==> src/rtl/div_unit_pkg.sv <==
// div_unit_pkg: shared opcode constants, divider state encoding and a
// magnitude helper for the iterative divider.
//   OPGEN_*      : opcode values from the ID-stage generator (only DIV/DIVU used)
//   opgen_bus_t  : width of the opcode bus
//   DIV_CYCLES   : number of restoring steps per operation
//   div_state_t  : DIV_IDLE / DIV_CALC / DIV_DONE
package div_unit_pkg;

  localparam int OPGEN_W = 6;
  typedef logic [OPGEN_W-1:0] opgen_bus_t;

  localparam opgen_bus_t OPGEN_ADD  = 6'h01;
  localparam opgen_bus_t OPGEN_DIV  = 6'h1a;
  localparam opgen_bus_t OPGEN_DIVU = 6'h1b;

  localparam int DIV_CYCLES = 32;

  typedef enum logic [1:0] {
    DIV_IDLE = 2'd0,
    DIV_CALC = 2'd1,
    DIV_DONE = 2'd2
  } div_state_t;

  // Two's-complement negate when neg is set. 0x80000000 maps to itself,
  // which is the correct unsigned magnitude.
  function automatic logic [31:0] mag(input logic [31:0] v, input logic neg);
    return neg ? -v : v;
  endfunction

endpackage

==> src/rtl/div_unit_if.sv <==
// div_unit_if: issue-side request and write-back-side response of the divider.
//   master : issue / write-back (drives request, out_ready)
//   slave  : div_unit (drives in_ready and the result)
interface div_unit_if
  import div_unit_pkg::*;
#(
  parameter int TAG_WIDTH = 5
) ();
  logic                 in_valid;
  logic                 in_ready;
  opgen_bus_t           opgen;
  logic [31:0]          operand_1;
  logic [31:0]          operand_2;
  logic [TAG_WIDTH-1:0] in_tag;
  logic                 out_valid;
  logic                 out_ready;
  logic [31:0]          out_hi;
  logic [31:0]          out_lo;
  logic [TAG_WIDTH-1:0] out_tag;

  modport master (
    output in_valid, opgen, operand_1, operand_2, in_tag, out_ready,
    input  in_ready, out_valid, out_hi, out_lo, out_tag
  );

  modport slave (
    input  in_valid, opgen, operand_1, operand_2, in_tag, out_ready,
    output in_ready, out_valid, out_hi, out_lo, out_tag
  );
endinterface

==> src/rtl/div_unit_step.sv <==
// div_step: one combinational restoring-division step.
//   rem, quo, divisor -> rem_nxt, quo_nxt
// {rem,quo} shifts left by one; if the shifted remainder (33 bits) is at
// least the divisor it is reduced and a 1 enters the quotient.
module div_step (
  input  logic [31:0] rem,
  input  logic [31:0] quo,
  input  logic [31:0] divisor,
  output logic [31:0] rem_nxt,
  output logic [31:0] quo_nxt
);
  logic [32:0] shifted;
  logic        ge;
  logic [31:0] sub_lo;

  assign shifted = {rem, quo[31]};
  assign ge      = shifted >= {1'b0, divisor};
  // When ge holds the true difference is below divisor, so it fits in
  // 32 bits and equals the low-half subtraction.
  assign sub_lo  = shifted[31:0] - divisor;

  assign rem_nxt = ge ? sub_lo : shifted[31:0];
  assign quo_nxt = {quo[30:0], ge};
endmodule

==> src/rtl/div_unit.sv <==
// div_unit: iterative 32-bit restoring divider (DIV / DIVU), one quotient
// bit per cycle, one operation in flight.
//   clk   : core clock
//   rst   : synchronous active-low reset
//   flush : kills any in-flight operation
//   bus   : request (in_valid/in_ready, opgen, operands, tag) and
//           response (out_valid/out_ready, out_hi = remainder,
//           out_lo = quotient, out_tag)
module div_unit
  import div_unit_pkg::*;
#(
  parameter int TAG_WIDTH = 5
) (
  input logic       clk,
  input logic       rst,
  input logic       flush,
  div_unit_if.slave bus
);
  div_state_t           state_q, state_d;
  logic [5:0]           cnt_q;
  logic [31:0]          rem_q, quo_q, dvsr_q;
  logic                 s1_q, s2_q;
  logic [TAG_WIDTH-1:0] tag_q;
  logic [31:0]          rem_nxt, quo_nxt;

  logic is_div, is_signed, div_zero, accept, s1_in, s2_in;

  assign is_signed = bus.opgen == OPGEN_DIV;
  assign is_div    = is_signed || (bus.opgen == OPGEN_DIVU);
  assign div_zero  = bus.operand_2 == '0;
  assign accept    = (state_q == DIV_IDLE) && bus.in_valid && is_div && !flush;
  assign s1_in     = is_signed & bus.operand_1[31];
  assign s2_in     = is_signed & bus.operand_2[31];

  div_step u_step (
    .rem     (rem_q),
    .quo     (quo_q),
    .divisor (dvsr_q),
    .rem_nxt (rem_nxt),
    .quo_nxt (quo_nxt)
  );

  always_ff @(posedge clk) begin
    if (!rst) state_q <= DIV_IDLE;
    else      state_q <= state_d;
  end

  always_comb begin
    state_d = state_q;
    unique case (state_q)
      DIV_IDLE: if (accept) state_d = div_zero ? DIV_DONE : DIV_CALC;
      DIV_CALC: if (cnt_q == 6'(DIV_CYCLES - 1)) state_d = DIV_DONE;
      DIV_DONE: if (bus.out_ready) state_d = DIV_IDLE;
      default:  state_d = DIV_IDLE;
    endcase
    if (flush) state_d = DIV_IDLE;
  end

  always_ff @(posedge clk) begin
    if (!rst) begin
      cnt_q  <= '0;
      rem_q  <= '0;
      quo_q  <= '0;
      dvsr_q <= '0;
      s1_q   <= 1'b0;
      s2_q   <= 1'b0;
      tag_q  <= '0;
    end else if (accept) begin
      tag_q <= bus.in_tag;
      cnt_q <= '0;
      if (div_zero) begin
        // Raw dividend and all-ones quotient; clearing the signs makes the
        // output fix-up a pass-through.
        rem_q  <= bus.operand_1;
        quo_q  <= '1;
        dvsr_q <= '0;
        s1_q   <= 1'b0;
        s2_q   <= 1'b0;
      end else begin
        rem_q  <= '0;
        quo_q  <= mag(bus.operand_1, s1_in);
        dvsr_q <= mag(bus.operand_2, s2_in);
        s1_q   <= s1_in;
        s2_q   <= s2_in;
      end
    end else if (state_q == DIV_CALC) begin
      rem_q <= rem_nxt;
      quo_q <= quo_nxt;
      cnt_q <= cnt_q + 6'd1;
    end
  end

  assign bus.in_ready  = state_q == DIV_IDLE;
  assign bus.out_valid = state_q == DIV_DONE;
  assign bus.out_lo    = mag(quo_q, s1_q ^ s2_q);
  assign bus.out_hi    = mag(rem_q, s1_q);
  assign bus.out_tag   = tag_q;
endmodule

==> src/flat_wrapper.sv <==
// flat-port wrapper written by rule: the top's interface ports become plain ports
module div_unit_flat import div_unit_pkg::*;
#(
  parameter int TAG_WIDTH = 5
)
  (clk, rst, flush, bus_in_valid, bus_opgen, bus_operand_1, bus_operand_2, bus_in_tag, bus_out_ready, bus_in_ready, bus_out_valid, bus_out_hi, bus_out_lo, bus_out_tag);
  div_unit_if #(.TAG_WIDTH(TAG_WIDTH)) bus_i ();
  input logic clk;
  input logic rst;
  input logic flush;
  input wire logic [$bits(bus_i.in_valid)-1:0] bus_in_valid;
  input wire logic [$bits(bus_i.opgen)-1:0] bus_opgen;
  input wire logic [$bits(bus_i.operand_1)-1:0] bus_operand_1;
  input wire logic [$bits(bus_i.operand_2)-1:0] bus_operand_2;
  input wire logic [$bits(bus_i.in_tag)-1:0] bus_in_tag;
  input wire logic [$bits(bus_i.out_ready)-1:0] bus_out_ready;
  output wire logic [$bits(bus_i.in_ready)-1:0] bus_in_ready;
  output wire logic [$bits(bus_i.out_valid)-1:0] bus_out_valid;
  output wire logic [$bits(bus_i.out_hi)-1:0] bus_out_hi;
  output wire logic [$bits(bus_i.out_lo)-1:0] bus_out_lo;
  output wire logic [$bits(bus_i.out_tag)-1:0] bus_out_tag;
  assign bus_i.in_valid = bus_in_valid;
  assign bus_i.opgen = bus_opgen;
  assign bus_i.operand_1 = bus_operand_1;
  assign bus_i.operand_2 = bus_operand_2;
  assign bus_i.in_tag = bus_in_tag;
  assign bus_i.out_ready = bus_out_ready;
  assign bus_in_ready = bus_i.in_ready;
  assign bus_out_valid = bus_i.out_valid;
  assign bus_out_hi = bus_i.out_hi;
  assign bus_out_lo = bus_i.out_lo;
  assign bus_out_tag = bus_i.out_tag;
  div_unit #(.TAG_WIDTH(TAG_WIDTH)) u_core (.clk(clk), .rst(rst), .flush(flush), .bus(bus_i));
endmodule
==> config.mk <==
export PLATFORM = ihp-sg13g2
export DESIGN_NAME = div_unit_flat
export DESIGN_NICKNAME = d
export VERILOG_FILES = /design/src/rtl/div_unit_pkg.sv /design/src/rtl/div_unit_if.sv /design/src/rtl/div_unit_step.sv /design/src/rtl/div_unit.sv /design/src/flat_wrapper.sv
export SDC_FILE = /design/constraint.sdc
export NUM_CORES = 1
export LEC_CHECK = 0
export ABC_AREA = 0
export BUFFER_PORTS_ARGS = -buffer_cell sg13g2_buf_4
export CAP_MARGIN = 30
export CELL_PAD_IN_SITES_DETAIL_PLACEMENT = 2
export CELL_PAD_IN_SITES_GLOBAL_PLACEMENT = 2
export CORE_UTILIZATION = 41
export DETAILED_ROUTE_END_ITERATION = 10
export PLACE_DENSITY_LB_ADDON = 0.1
export SLEW_MARGIN = 0
export SYNTH_ARGS = -nofsm -noshare
export SYNTH_HDL_FRONTEND = slang
export SYNTH_HIERARCHICAL = 1
export SYNTH_SLANG_ARGS = --single-unit
==> constraint.sdc <==
create_clock -name clk -period 5.85 [get_ports clk]
set_clock_uncertainty 0.15 [all_clocks]
set_input_delay 0.2925 -clock clk [delete_from_list [all_inputs] [get_ports clk]]
set_output_delay 0.2925 -clock clk [all_outputs]
set_load 0.05 [all_outputs]
Word-level counts from Yosys, hierarchy flattened
Index checks and enable logic that the tools add are counted.
Widths: inputs -> output; s select.

word-level totals
  flip-flop bits (word level) = 111
  output and inout port bits = 71
  logic and storage cells = 57

cells by class
  add/subtract/negate cells = 6
  $lt $le $gt $ge = 1
  equality and inequality tests = 8
  multiplexer cells = 19
  bitwise operators = 4
  reductions and logical operators = 11

operators with widths
  kind                 count
  $mux 32              12
  $neg 32->32          4
  $ge 33x32->1         1
  $logic_not 32->1     1
  $sub 32x32->32       1
  $eq 6x5->1 const B   3
  $mux 2               4
  $add 6x1->6 const B  1
  $pmux 2 s3           1
  $ne 2x1->1 const B   2
  $reduce_or 2->1      2
  $logic_and 1x1->1    3
  $reduce_and 3->1     1
  $and 1x1->1          2
  $eq 2x1->1 const B   1
  $eq 2x2->1 const B   1
  $logic_not 2->1      1
  $mux 1               2
  $ne 2x2->1 const B   1
  $reduce_bool 2->1    1
  $logic_not 1->1      1
  $logic_or 1x1->1     1
  $not 1->1            1
  $xor 1x1->1          1

Longest topological paths before layout
Gate-level depths: netlist of the first run.

  word-level depth = 6
  mapped depth = 19
  gate-level depth less buffers = 15

By module
Netlist of the first run, hierarchy kept.

modules (own cells, without submodules)
  module    times used  cells each  area an instance (um2)  seq. area each (um2)
  div_unit  1           1092        15572.9                 5437.8
  div_step  1           473         4965.9                  0.0

Worst setup path before layout of the first run
OpenSTA, ideal clock, no wires.

  path type = reg-to-reg
  start = reg u_core.rem_q[10]
  end = reg u_core.rem_q[26]
  arrival time = 2.094 ns
  required time = 5.577 ns
  setup slack = 3.483 ns
  stages on the path, launching flop included = 19
  buffers on the path = 4
  clock period less this slack = 2.367 ns
  path through = dfrbpq_1 -> buf_16 -> xor2_1 -> nor4_2 -> nand3_1 -> a221oi_1 -> or4_1 -> buf_4 -> o21ai_1 -> nand4_1 -> and4_2 -> a21o_2 -> buf_16 -> buf_16 -> nand3_1 -> xnor2_1 -> mux2_1 -> nand2_1 -> o21ai_1

on the way
  cells in the longest elaborated chain, start to end = 4

ends and longest elaborated chain
  element                                                RTL line                                  source
  start, declared                                        div_unit.sv:21                            logic [31:0] rem_q, quo_q, dvsr_q;
  start signal, assigned                                 div_unit.sv:74                            rem_q <= bus.operand_1;
  start signal, assigned                                 div_unit.sv:87                            rem_q <= rem_nxt;
  $sub 32x32->32 / $ge 33x32->1 (equally long branches)  div_unit_step.sv:20, div_unit_step.sv:17
  $mux 32 *                                              div_unit_step.sv:22                       assign rem_nxt = ge ? sub_lo : shifted[31:0];
  via u_core.rem_nxt[26]                                 div_unit.sv:24                            logic [31:0] rem_nxt, quo_nxt;
  $mux 32 *                                              div_unit.sv:86                            end else if (state_q == DIV_CALC) begin
  $mux 32 *                                              div_unit.sv:68                            end else if (accept) begin

Mark *: on every way through the listed nets, which the timed path passes. The rest lies on a longest branch. The select of a mux whose other input is x is not followed.
A chain may end at the register's enable or synchronous reset.

Worst setup path in the final report of the first run
  start = reg u_core.rem_q[11]
  end = reg u_core.rem_q[10]

on the way
  cells in the longest elaborated chain, start to end = 4

ends and longest elaborated chain
  element                 RTL line             source
  $ge 33x32->1            div_unit_step.sv:17  assign ge = shifted >= {1'b0, divisor};
  $mux 32                 div_unit_step.sv:22
  via u_core.rem_nxt[10]  div_unit.sv:24
  $mux 32                 div_unit.sv:86
  $mux 32                 div_unit.sv:68

The timed path passes the listed nets, and every way through them passes these cells. The select of a mux whose other input is x is not followed.

==> results of run 1 <==
-- routing by layer --
layer	track usage	vias to the layer above
Metal5	0	-
Metal4	0.00239	0
Metal3	0.183	194
Metal2	0.289	5486
Metal1	-	5870
-- repair_timing --
action | in CTS | in global routing
setup buffers | 0 | 0
hold endpoints to repair | 4 | 0
hold buffers | 4 | 0
endpoints found under the setup margin | 0 | 0
-- power groups by stage --
| stage | clock network (mW) | logic [mW] | registers, mW |
|---|---|---|---|
| after floorplan | 0 | 0.131 | 1.04 |
| after global placement | 0 | 0.191 | 1.05 |
| after detailed placement | 0 | 0.196 | 1.05 |
| after CTS | 0.673 | 0.199 | 1.04 |
| after global routing | 0.701 | 0.221 | 1.04 |
| final | 0.662 | 0.202 | 1.04 |
-- flip-flops by register name, summed over array words and instances, names as in the netlist --
register / cells
u_core/s2_q: 1
u_core/s1_q: 1
u_core/rem_q: 32
u_core/cnt_q: 6
u_core/dvsr_q: 32
u_core/bus.out_tag: 5
u_core/quo_q: 32
u_core/state_q: 2
-- layout by cell type, fill, tap and decap left out, types with 21 or more instances in the layout --
cell type        netlist  layout
sg13g2_tiehi           1     111
sg13g2_nand2b_1       43      43
sg13g2_xnor2_1       126     126
sg13g2_dfrbpq_1      111     111
sg13g2_nand2_1       134     134
sg13g2_nor3_1         66      66
sg13g2_nor2_1         85      85
sg13g2_inv_1          86      87
sg13g2_nand4_1        41      41
sg13g2_a21oi_1       106     106
sg13g2_buf_4           9     150
sg13g2_nor4_1         44      44
sg13g2_mux2_1         80      80
sg13g2_a221oi_1       23      23
sg13g2_xor2_1         33      33
sg13g2_buf_1         122     116
sg13g2_nand3_1        85      85
sg13g2_o21ai_1       152     152
sg13g2_or2_1          23      23
sg13g2_and2_1         21      21
sg13g2_or4_1          25      25
sg13g2_nor2b_1        34      34
-- logic make-up after synthesis --
| group | count (synthesis) | share of synthesized area |
|---|---|---|
| other | 1 | 0.000353 |
| XOR/XNOR | 159 | 0.112 |
| AO/OA/AOI/OAI | 299 | 0.141 |
| buffers and inverters | 243 | 0.102 |
| flip-flops | 111 | 0.265 |
| multiplexers | 80 | 0.0707 |
| AND/OR/NAND/NOR | 672 | 0.309 |
-- synth_stat cells (9+ instances only) --
cell type	instances	area [µm²]
sg13g2_and3_1	12	152
sg13g2_nor4_2	9	196
sg13g2_xnor2_1	126	1830
sg13g2_buf_1	122	885
sg13g2_and2_1	21	191
sg13g2_nand2_1	134	973
sg13g2_a21oi_1	106	962
sg13g2_nand4_1	41	446
sg13g2_nand2b_1	43	390
sg13g2_a21o_1	11	140
sg13g2_xor2_1	33	479
sg13g2_nor4_1	44	479
sg13g2_nand3b_1	18	229
sg13g2_and4_1	10	145
sg13g2_o21ai_1	152	1380
sg13g2_or3_1	14	178
sg13g2_nor3_1	66	599
sg13g2_buf_4	9	131
sg13g2_buf_2	10	90.7
sg13g2_or4_1	25	363
sg13g2_nor2b_1	34	308
sg13g2_nor2_1	85	617
sg13g2_inv_1	86	468
sg13g2_a221oi_1	23	334
sg13g2_mux2_1	80	1450
sg13g2_dfrbpq_1	111	5440
sg13g2_nand3_1	85	771
sg13g2_or2_1	23	209
-- tightest hold or removal path: stages --
cell,delay [ns]
sg13g2_buf_4,0.06
sg13g2_nand2_1,0.03
sg13g2_a21oi_1,0.06
-- area by class of cell --
class                   count  area share
clock buffers              17      0.0318
clock inverters             1    0.000231
multi-input cells        1210       0.552
repair buffers            270       0.131
flip-flops and latches    111       0.231
inverters                  87      0.0202
tie cells                 111      0.0342
-- how the worst min path moves through the flow --
stage / endpoint / startpoint / slack, ns
floorplan: u_core/dvsr_q[4] / u_core/dvsr_q[4] / 0.14
global placement: u_core/bus.out_tag[0] / u_core/bus.out_tag[0] / 0.14
detailed placement: u_core/bus.out_tag[4] / u_core/bus.out_tag[4] / 0.15
CTS: u_core/bus.out_tag[0] / bus_in_tag[0] / 0.008
global route: u_core/quo_q[0] / bus_operand_1[0] / 0.002
finish: u_core/bus.out_tag[0] / bus_in_tag[0] / 0.03
==> results.rst, run 1 <==
.. list-table::
   :header-rows: 1

   * - Metric
     - Value
   * - Number of instances in the synthesized netlist
     - 1,565
   * - Proportion of power drawn by the clock network
     - 0.348
   * - Sequential fraction of design power
     - 0.545
   * - Max-cap violations
     - 0
   * - Cell at the root of the clock tree
     - sg13g2_buf_8
   * - WL/cell
     - 32.7 µm
   * - Worst hold margin
     - 0.0252 ns
   * - Switching pwr
     - 0.376 mW
   * - Clock Latency Late Sink
     - 0.31 ns
   * - Inserted tap cell count
     - 0
   * - Switching fraction of total power
     - 0.198
   * - Delay-heaviest family, CP
     - simple AND/OR/NAND/NOR gates
   * - Worst flop-to-flop path endpoint
     - u_core/rem_q[10]
   * - Reg-to-reg critical path startpoint
     - u_core/rem_q[11]
   * - Maximum level of the CTS H-tree
     - 4
   * - Area growth from synthesis to final layout
     - 14.7%
   * - Sequential Area
     - 0.00544 mm²
   * - Fin area
     - 0.0236 mm²
   * - Endpoint type of the worst setup path
     - register
   * - Summed negative setup slack over all endpoints
     - 0 ns
   * - Placed Instances
     - 1,785
   * - Count of buffers inserted at the top-level ports
     - 150
   * - Part of the cycle the worst path needs
     - 0.555
   * - Chip height
     - 259 µm
   * - Worst R2R Path Depth
     - 17
   * - Routed wire length
     - 59.1 mm
   * - Critical path launch point type
     - register
   * - Post-route non-filler standard cell count
     - 1,807
   * - Synthesized flop and latch total
     - 111
   * - Number of top-level pins
     - 151
   * - Routed length on Metal3
     - 25.9 mm
   * - Slowest cell on the critical path
     - sg13g2_dfrbpq_1
   * - Endpoint of the most critical setup path
     - u_core/rem_q[10]
   * - Final Setup Violations
     - 0
   * - Proportion of layout cells with a drive suffix above 1
     - 0.103
   * - Metal2 wire length
     - 32.0 mm
   * - Count of vias placed by the detailed router
     - 11,600
   * - Cell area after synthesis
     - 0.0205 mm²
   * - Mean Syn Cell Area
     - 13.1 µm²
   * - DR DRC count
     - 0
   * - Number of detailed-routing iterations run before antenna repair
     - 4
   * - Worst slew pin tran
     - 0.749 ns
   * - Number of vias per cell
     - 6.39
   * - Wire length on Metal4
     - 1.18 mm
   * - Vias in the first global route
     - 12,300
   * - Buffer depth of the longest clock path
     - 2
   * - Number of nets with antenna violations after routing
     - 0
   * - Commonest register cell after synthesis
     - sg13g2_dfrbpq_1
   * - Final count of hold timing violations
     - 0
   * - Hold Crit Class
     - input pin to register
   * - WP buf/inv
     - 3
   * - Count of cell instances traversed by the critical path
     - 17
   * - Initial DRC Count
     - 714
   * - Worst Path Arrival
     - 3.27 ns
   * - Max-slew violation count
     - 0
   * - Number of nets in the layout
     - 1,888
   * - TritonCTS Buffers
     - 17
   * - Remaining global-route overflow
     - 0
   * - Data required time at the worst endpoint
     - 5.88 ns
   * - First-pass GRT wire length
     - 90.0 mm
   * - Final period demand of the worst path
     - 3.25 ns
   * - Uppermost layer routed
     - Metal4
   * - Clock-pin slew on the worst setup and hold paths
     - 0.03 ns
   * - Combinational power share
     - 0.106
   * - Fillers
     - 3,333
   * - Maximum resistive drop on vdd
     - 0.00361 V
   * - Crit path launch
     - u_core/rem_q[11]
   * - Fmax
     - 308 MHz
   * - Full die area
     - 0.0670 mm²
   * - Slowest Stage Delay on Critical Path
     - 0.27 ns
   * - Number of distinct library cells after synthesis
     - 39
   * - Setup slack of the worst register-to-register path
     - 2.60 ns
   * - CP Max Fanout
     - 8
   * - Total area of multi-input combinational cells
     - 0.0130 mm²
   * - Routability Congestion
     - 0.554
   * - PwrDens
     - 80.6 mW/mm²
   * - Effective utilization at floorplan
     - 0.420
   * - Total global routing track utilization
     - 0.116
   * - Final worst slack
     - 2.60 ns
   * - Floorplan die width
     - 259 µm
   * - CP Cell Sequence
     - nor2b_1, nor4_2, nand3_1, a221oi_1, or4_1, o21ai_1, nand4_1, and4_2, a21o_2, buf_1, buf_1, buf_1, nand3_1, xnor2_1, mux2_1, nand2_1, o21ai_1
   * - Maximum number of pins on one net before global-route repair
     - 17
   * - Post-cts sizing count
     - 0
   * - Post-layout utilization of the core
     - 0.482
   * - Top cell by count, worst path
     - sg13g2_buf_1
   * - Power Internal
     - 1.52 mW
   * - Share of synthesized area occupied by flip-flops and latches
     - 0.265
   * - Placeable Area
     - 0.0489 mm²
   * - Placement-stage cell area
     - 0.0227 mm²
   * - Outcome
     - complete, but fails checks
   * - Number of antenna violations at the first check in global routing
     - 0
   * - Leak
     - 1660 nW
   * - Clock Sinks
     - 111
   * - Cells on Worst Hold Path
     - 3
   * - Kind of critical path
     - register to register
   * - Warnings, synthesis
     - 5
   * - Setup repair after global routing missed its margin
     - false
   * - Total power of the final layout
     - 1.90 mW
   * - Worst rel slew slack
     - 0.701
   * - Cell row count
     - 58
   * - Number of antenna cells inserted
     - 0
   * - TritonCTS clock tree
     - done
   * - Dpl hpwl
     - 48.6 mm
   * - Number of max-fanout violations in the final report
     - 1
   * - Violations in the final reports
     - fanout limit
   * - Dpl ws
     - 2.63 ns
No activity file was read; power rests on OpenSTA's default activity.
==> inputs of run 2 (changes only) <==
Settings changed: ABC_AREA 0 to 1, CORE_UTILIZATION 41 to 33.
Clock period 5.85 ns to 2.7 ns, I/O delays scaled along.
==> results.rst, run 2 <==
.. list-table::
   :header-rows: 1

   * - Metric
     - Value
   * - Outcome
     - complete, but fails checks
   * - Violations in the final reports
     - fanout limit, setup timing
   * - Vias in the first global route
     - 11,700 (-5.3%)
   * - Number of max-fanout violations in the final report
     - 1 (unchanged)
   * - Part of the cycle the worst path needs
     - 1.36 (+0.809)
   * - Top cell by count, worst path
     - sg13g2_buf_1
   * - Number of antenna violations at the first check in global routing
     - 1 (+1)
   * - Commonest cells after routing, fill and taps aside
     - 336 x sg13g2_buf_1, 201 x sg13g2_o21ai_1, 150 x sg13g2_inv_1
   * - Number of detailed-routing iterations run before antenna repair
     - 4 (unchanged)
   * - Clock-pin slew on the worst setup and hold paths
     - 0.04 ns (about the same)
   * - Hold Crit Class
     - input pin to register
   * - Most repeated cell in the gate-level netlist after synthesis
     - sg13g2_o21ai_1
   * - Clock Latency Late Sink
     - 0.32 ns (about the same)
   * - Proportion of layout cells with a drive suffix above 1
     - 0.186 (+0.0826)
   * - Initial DRC Count
     - 685 (-4.1%)
   * - Cell area after synthesis
     - 0.0173 mm² (-16%)
   * - Most frequent cells after synthesis
     - 201 x sg13g2_o21ai_1, 162 x sg13g2_nand2_1, 157 x sg13g2_inv_1, 111 x sg13g2_dfrbpq_1, 109 x sg13g2_xnor2_1
   * - Floorplan die width
     - 264 µm (+2.1%)
   * - Count of vias placed by the detailed router
     - 11,700 (+1.1%)
   * - TritonCTS Buffers
     - 17 (unchanged)
   * - Final count of hold timing violations
     - 0 (unchanged)
   * - Placement-stage cell area
     - 0.0207 mm² (-8.8%)
   * - Routability Congestion
     - 0.536 (-3.2%)
   * - First-pass GRT wire length
     - 87.3 mm (-3.0%)
   * - DR DRC count
     - 0 (unchanged)
   * - Chip height
     - 264 µm (+2.1%)
   * - Number of nets with antenna violations after routing
     - 0 (unchanged)
   * - Routed wire length
     - 62.9 mm (+6.5%)
   * - Worst Path Arrival
     - 3.73 ns (+0.46 ns)
   * - Final worst slack
     - -0.984 ns (-3.58 ns)
   * - Number of vias per cell
     - 5.72 (-11%)
   * - Most frequent standard cell in the layout excluding fill and tap cells
     - sg13g2_buf_1
   * - Slowest Stage Delay on Critical Path
     - 0.21 ns (-0.06 ns)
   * - Area growth from synthesis to final layout
     - 44.3%
   * - Cell at the root of the clock tree
     - sg13g2_buf_8
   * - Inserted tap cell count
     - 0 (unchanged)
   * - CP Max Fanout
     - 2 (-6)
   * - WL/cell
     - 30.8 µm (-5.8%)
   * - Final Setup Violations
     - 70 (+70)
   * - Number of antenna cells inserted
     - 0 (unchanged)
   * - Slowest cell on the critical path
     - sg13g2_dfrbpq_1
   * - Mean Syn Cell Area
     - 12.4 µm² (-5.3%)
   * - Critical path launch point type
     - register
   * - Final period demand of the worst path
     - 3.68 ns (+0.434 ns)
   * - Total global routing track utilization
     - 0.109 (-0.00688)
   * - Setup repair after global routing missed its margin
     - true
   * - PwrDens
     - 188 mW/mm² (+130%)
   * - Commonest register cell after synthesis
     - sg13g2_dfrbpq_1
   * - Kind of critical path
     - register to register
   * - Fin area
     - 0.0250 mm² (+6.2%)
   * - Data required time at the worst endpoint
     - 2.75 ns (-3.13 ns)
   * - Effective utilization at floorplan
     - 0.334 (-0.0858)
   * - Full die area
     - 0.0698 mm² (+4.2%)
   * - Total power of the final layout
     - 4.71 mW (+150%)
   * - Number of distinct library cells after synthesis
     - 31 (-21%)
   * - Maximum number of pins on one net before global-route repair
     - 17 (unchanged)
   * - Top area cells in the synthesized netlist
     - sg13g2_dfrbpq_1 31%, sg13g2_o21ai_1 11%, sg13g2_xnor2_1 9.1%
   * - Warnings, synthesis
     - 5 (unchanged)
   * - Maximum level of the CTS H-tree
     - 4 (unchanged)
   * - Maximum resistive drop on vdd
     - 0.00890 V (+150%)
   * - Dpl ws
     - -0.259 ns (-2.89 ns)
   * - Placeable Area
     - 0.0519 mm² (+6.1%)
   * - Share of synthesized area occupied by flip-flops and latches
     - 0.314 (+0.0489)
   * - Max-slew violation count
     - 0 (unchanged)
   * - Summed negative setup slack over all endpoints
     - -24.32 ns (-24.32 ns)
   * - Dpl hpwl
     - 40.7 mm (-16%)
   * - Number of nets in the layout
     - 2,123 (+12%)
   * - Yosys top cell area share
     - 0.314 (+0.0489)
   * - Leak
     - 1810 nW (+9.2%)
   * - Cell type contributing the most total cell area after synthesis
     - sg13g2_dfrbpq_1
   * - Number of top-level pins
     - 151 (unchanged)
   * - Synthesized flop and latch total
     - 111 (unchanged)
   * - Clock Sinks
     - 111 (unchanged)
   * - Remaining global-route overflow
     - 0 (unchanged)
   * - Worst rel slew slack
     - 0.840 (+0.139)
   * - Number of instances in the synthesized netlist
     - 1,395 (-11%)
   * - Buffer depth of the longest clock path
     - 2 (unchanged)
   * - Cell row count
     - 60 (+3.4%)
   * - Regs by FF count
     - u_core/dvsr_q: 32 flops, u_core/quo_q: 32 flops, u_core/rem_q: 32 flops
   * - Endpoint type of the worst setup path
     - register
   * - Max-cap violations
     - 0 (unchanged)
   * - TritonCTS clock tree
     - done
   * - Worst slew pin tran
     - 0.400 ns (-0.348 ns)
   * - Fmax
     - 271 MHz (-12%)
   * - Count of buffers inserted at the top-level ports
     - 150 (unchanged)
==> run 2: cell count changes in the layout (fill, tap and decap cells not counted), moves of 49 or more <==
cell,change
sg13g2_buf_1,+220
sg13g2_dlygate4sd3_1,+70
sg13g2_inv_1,+63
sg13g2_mux2_1,-80
sg13g2_nand2_2,+81
sg13g2_o21ai_1,+49
==> run 2: worst paths after layout <==
check,start,endpoint,slack (ns),cells past startpoint
worst max-delay path,u_core/dvsr_q[2],u_core/rem_q[7],-0.98,38
worst min-delay path,bus_operand_2[0],u_core/dvsr_q[1],0.05,3
worst max register to register,u_core/dvsr_q[2],u_core/rem_q[7],-0.98,38
worst min register to register,u_core/bus.out_tag[2],u_core/bus.out_tag[2],0.15,2
==> run 2: critical path, delay by kind of cell (launching register included) <==
family | cells | cell delay [ns]
buffers and inverters | 26 | 2.06
and+or+nand+nor | 6 | 0.49
AOI/OAI and AO/OA | 4 | 0.38
xor gates and xnor gates | 2 | 0.26
DFF | 1 | 0.21
==> run 2: layout make-up <==
class	instances	area, µm²
Fill cell	3541	26900
Multi-Input combinational cell	1029	10200
Clock buffer	17	749
Tie cell	111	806
Timing Repair Buffer	615	6950
Sequential cell	111	5450
Clock inverter	1	5.44
Inverter	158	876
==> run 2: cells by family (layout without fill, tap and decap cells) <==
group           count (synthesis)  in the layout  share of synthesized area
buf+inv                       254            791                      0.108
simple gates                  514            514                      0.251
xor+xnor                      136            136                      0.114
compound gates                379            379                      0.213
flops                         111            111                      0.314
other cells                     1            111                   0.000419
==> run 2: power breakdown <==
| part | internal (mW) | switching [mW] |
|---|---|---|
| Clock | 0.891 | 0.568 |
| Sequential | 2.24 | 0.0107 |
| Combinational | 0.512 | 0.486 |
| Total | 3.64 | 1.06 |
==> run 2: routing by layer <==
| layer | global-route usage | vias up | wire, µm | part of all wire |
|---|---|---|---|---|
| Metal1 | - | 5787 | - | - |
| Metal2 | 0.306 | 5566 | 37600 | 0.60 |
| Metal3 | 0.142 | 323 | 22300 | 0.35 |
| Metal4 | 0.00524 | 2 | 3000 | 0.048 |
| Metal5 | 0 | - | 15 | 0.00024 |
==> run 2: repair_timing <==
action	CTS	global route
gates resized for setup	37	89
cloned	0	0
endpoints found under the setup margin	57	102
hold buffers	74	1
pin swaps	16	46
endpoints found under the hold margin	75	1
setup buffers	149	116
==> run 2: per-stage QoR <==
step	hold WS, ns	instances	util
floorplan	0.0881	1505	-
global placement	0.133	1730	0.399
detailed placement	0.138	1730	0.399
CTS	0.0128	1970	0.463
global route	0.0731	2042	0.482
finish	0.0482	2042	0.482
==> inputs of run 3 (changes only) <==
Settings changed: CTS_BUF_LIST from default to sg13g2_buf_8.
==> results.rst, run 3 (synthesis results as in run 2) <==
.. list-table::
   :header-rows: 1

   * - Metric
     - Value
   * - Initial DRC Count
     - 690 (+0.73%)
   * - Routability Congestion
     - 0.536 (unchanged)
   * - Count of vias placed by the detailed router
     - 11,600 (-0.45%)
   * - Clock-pin slew on the worst setup and hold paths
     - 0.04 ns (about the same)
   * - Max-slew violation count
     - 0 (unchanged)
   * - Clock Sinks
     - 111 (unchanged)
   * - Endpoint type of the worst setup path
     - register
   * - Summed negative setup slack over all endpoints
     - -22.91 ns (+1.41 ns)
   * - Total global routing track utilization
     - 0.114 (+0.00457)
   * - Dpl hpwl
     - 40.7 mm (unchanged)
   * - Leak
     - 1810 nW (+0.19%)
   * - Maximum resistive drop on vdd
     - 0.00803 V (-9.9%)
   * - Floorplan die width
     - 264 µm (unchanged)
   * - Inserted tap cell count
     - 0 (unchanged)
   * - Worst flop-to-flop path endpoint
     - u_core/rem_q[7]
   * - Kind of critical path
     - register to register
   * - Max-cap violations
     - 0 (unchanged)
   * - Final count of hold timing violations
     - 0 (unchanged)
   * - Number of max-fanout violations in the final report
     - 1 (unchanged)
   * - Number of nets in the layout
     - 2,125 (+0.094%)
   * - Fin area
     - 0.0246 mm² (-1.6%)
   * - Proportion of layout cells with a drive suffix above 1
     - 0.189 (+0.00275)
   * - Regs by FF count
     - u_core/dvsr_q: 32 flops, u_core/quo_q: 32 flops, u_core/rem_q: 32 flops
   * - Vias in the first global route
     - 12,000 (+2.8%)
   * - Proportion of power drawn by the clock network
     - 0.224 (-0.086)
   * - DR DRC count
     - 0 (unchanged)
   * - Power Internal
     - 3.24 mW (-11%)
   * - Area growth from synthesis to final layout
     - 42.1%
   * - Number of nets with antenna violations after routing
     - 0 (unchanged)
   * - Slowest Stage Delay on Critical Path
     - 0.21 ns (about the same)
   * - Clock Latency Late Sink
     - 0.25 ns (-0.07 ns)
   * - WL/cell
     - 30.1 µm (-2.3%)
   * - Final Setup Violations
     - 44 (-37%)
   * - Crit path launch
     - u_core/dvsr_q[2]
   * - Number of detailed-routing iterations run before antenna repair
     - 5 (+1)
   * - Worst slew pin tran
     - 0.444 ns (+0.0433 ns)
   * - Worst R2R Path Depth
     - 39 (+2.6%)
   * - Count of buffers inserted at the top-level ports
     - 150 (unchanged)
   * - Buffer depth of the longest clock path
     - 2 (unchanged)
   * - Most frequent standard cell in the layout excluding fill and tap cells
     - sg13g2_buf_1
   * - First-pass GRT wire length
     - 91.1 mm (+4.3%)
   * - Hold Crit Class
     - input pin to register
   * - Placement-stage cell area
     - 0.0207 mm² (unchanged)
   * - Maximum number of pins on one net before global-route repair
     - 17 (unchanged)
   * - Top cell by count, worst path
     - sg13g2_nand2_2
   * - Critical path launch point type
     - register
   * - Reg-to-reg critical path startpoint
     - u_core/dvsr_q[2]
   * - TritonCTS clock tree
     - done
   * - Total power of the final layout
     - 4.24 mW (-9.9%)
   * - PwrDens
     - 172 mW/mm² (-8.5%)
   * - Number of vias per cell
     - 5.69 (-0.55%)
   * - Outcome
     - complete, but fails checks
   * - Setup repair after global routing missed its margin
     - true
   * - Fmax
     - 289 MHz (+6.5%)
   * - Worst Path Arrival
     - 3.44 ns (-0.29 ns)
   * - Effective utilization at floorplan
     - 0.334 (unchanged)
   * - Final period demand of the worst path
     - 3.46 ns (-0.226 ns)
   * - TritonCTS Buffers
     - 17 (unchanged)
   * - Sequential fraction of design power
     - 0.530 (+0.052)
   * - Chip height
     - 264 µm (unchanged)
   * - Number of top-level pins
     - 151 (unchanged)
   * - Cell row count
     - 60 (unchanged)
   * - Cell at the root of the clock tree
     - sg13g2_buf_8
   * - Remaining global-route overflow
     - 0 (unchanged)
   * - Maximum level of the CTS H-tree
     - 4 (unchanged)
   * - Number of antenna violations at the first check in global routing
     - 1 (unchanged)
   * - Slowest cell on the critical path
     - sg13g2_dfrbpq_2
   * - Switching pwr
     - 1.00 mW (-5.8%)
   * - Data required time at the worst endpoint
     - 2.68 ns (-0.07 ns)
   * - Placeable Area
     - 0.0519 mm² (unchanged)
   * - Part of the cycle the worst path needs
     - 1.28 (-0.0837)
   * - Switching fraction of total power
     - 0.236 (+0.0102)
   * - Routed wire length
     - 61.6 mm (-2.2%)
   * - CP Max Fanout
     - 8 (+6)
   * - Endpoint of the most critical setup path
     - u_core/rem_q[7]
   * - Commonest cells after routing, fill and taps aside
     - 348 x sg13g2_buf_1, 201 x sg13g2_o21ai_1, 153 x sg13g2_inv_1
   * - Full die area
     - 0.0698 mm² (unchanged)
   * - Worst rel slew slack
     - 0.823 (-0.0173)
   * - Setup slack of the worst register-to-register path
     - -0.76 ns (+0.23 ns)
   * - Final worst slack
     - -0.758 ns (+0.226 ns)
   * - Combinational power share
     - 0.246 (+0.034)
   * - Number of antenna cells inserted
     - 0 (unchanged)
   * - Violations in the final reports
     - fanout limit, setup timing
## run 3: changes by cell type in the layout (fill, tap and decap cells not counted), sizes merged
cell and change:
buf +12, dlygate4sd3 -10
## run 3: layer usage
| metal | vias up | wire length (µm) | global-route usage |
|---|---|---|---|
| Metal1 | 5788 | - | - |
| Metal2 | 5526 | 37000 | 0.320 |
| Metal3 | 311 | 22000 | 0.145 |
| Metal4 | 0 | 2570 | 0.00777 |
| Metal5 | - | 0 | 0 |
## run 3: timing repair
| action | CTS | global route |
|---|---|---|
| endpoints found under the setup margin | 56 | 87 |
| pin swaps | 21 | 45 |
| endpoints found under the hold margin | 60 | 1 |
| hold buffers | 63 | 1 |
| gates resized for setup | 70 | 59 |
| setup buffers | 203 | 77 |
## run 3: worst min path at each step
stage,cells after the start,startpoint,endpoint
finish,3,bus_operand_1[1],u_core/rem_q[1]
global route,4,bus_operand_2[11],u_core/dvsr_q[11]
CTS,3,bus_operand_1[18],u_core/rem_q[18]
detailed placement,2,u_core/bus.out_tag[2],u_core/bus.out_tag[2]
global placement,2,u_core/bus.out_tag[3],u_core/bus.out_tag[3]
floorplan,2,bus_operand_2[31],u_core/dvsr_q[31]
## run 3: through the flow
| stage | hold WS, ns | utilization | setup slack [ns] | instances |
|---|---|---|---|---|
| after floorplan | 0.0881 | - | 0.0877 | 1505 |
| after global placement | 0.133 | 0.399 | -0.118 | 1730 |
| after detailed placement | 0.138 | 0.399 | -0.259 | 1730 |
| after CTS | 0.00230 | 0.464 | -0.211 | 2013 |
| after global routing | 0.00403 | 0.474 | -0.940 | 2044 |
| final | 0.0319 | 0.474 | -0.758 | 2044 |
## run 3: layout make-up
class | count | area, µm²
clock buffers | 17 | 401
repair buffers | 617 | 6860
multi-input cells | 1029 | 10200
flip-flops and latches | 111 | 5450
clock inverters | 1 | 5.44
fillers | 3608 | 27300
tie cells | 111 | 806
inverters | 158 | 885
## run 3: critical path, delay by kind of cell, from the launching register on
family                    cells  cell delay, ns
AOI/OAI and AO/OA             4            0.36
xor gates and xnor gates      1            0.13
buffers and inverters         5            0.47
DFF                           1            0.21
and+or+nand+nor              29            2.01
## run 3: power by group through the flow
stage | registers, mW | logic (mW) | clock network [mW]
3_3_place_gp | 2.27 | 0.660 | 0
4_1_cts | 2.25 | 0.932 | 0.955
3_5_place_dp | 2.27 | 0.678 | 0
6_report | 2.25 | 1.04 | 0.951
5_1_grt | 2.25 | 1.13 | 1.04
2_1_floorplan | 2.27 | 0.473 | 0
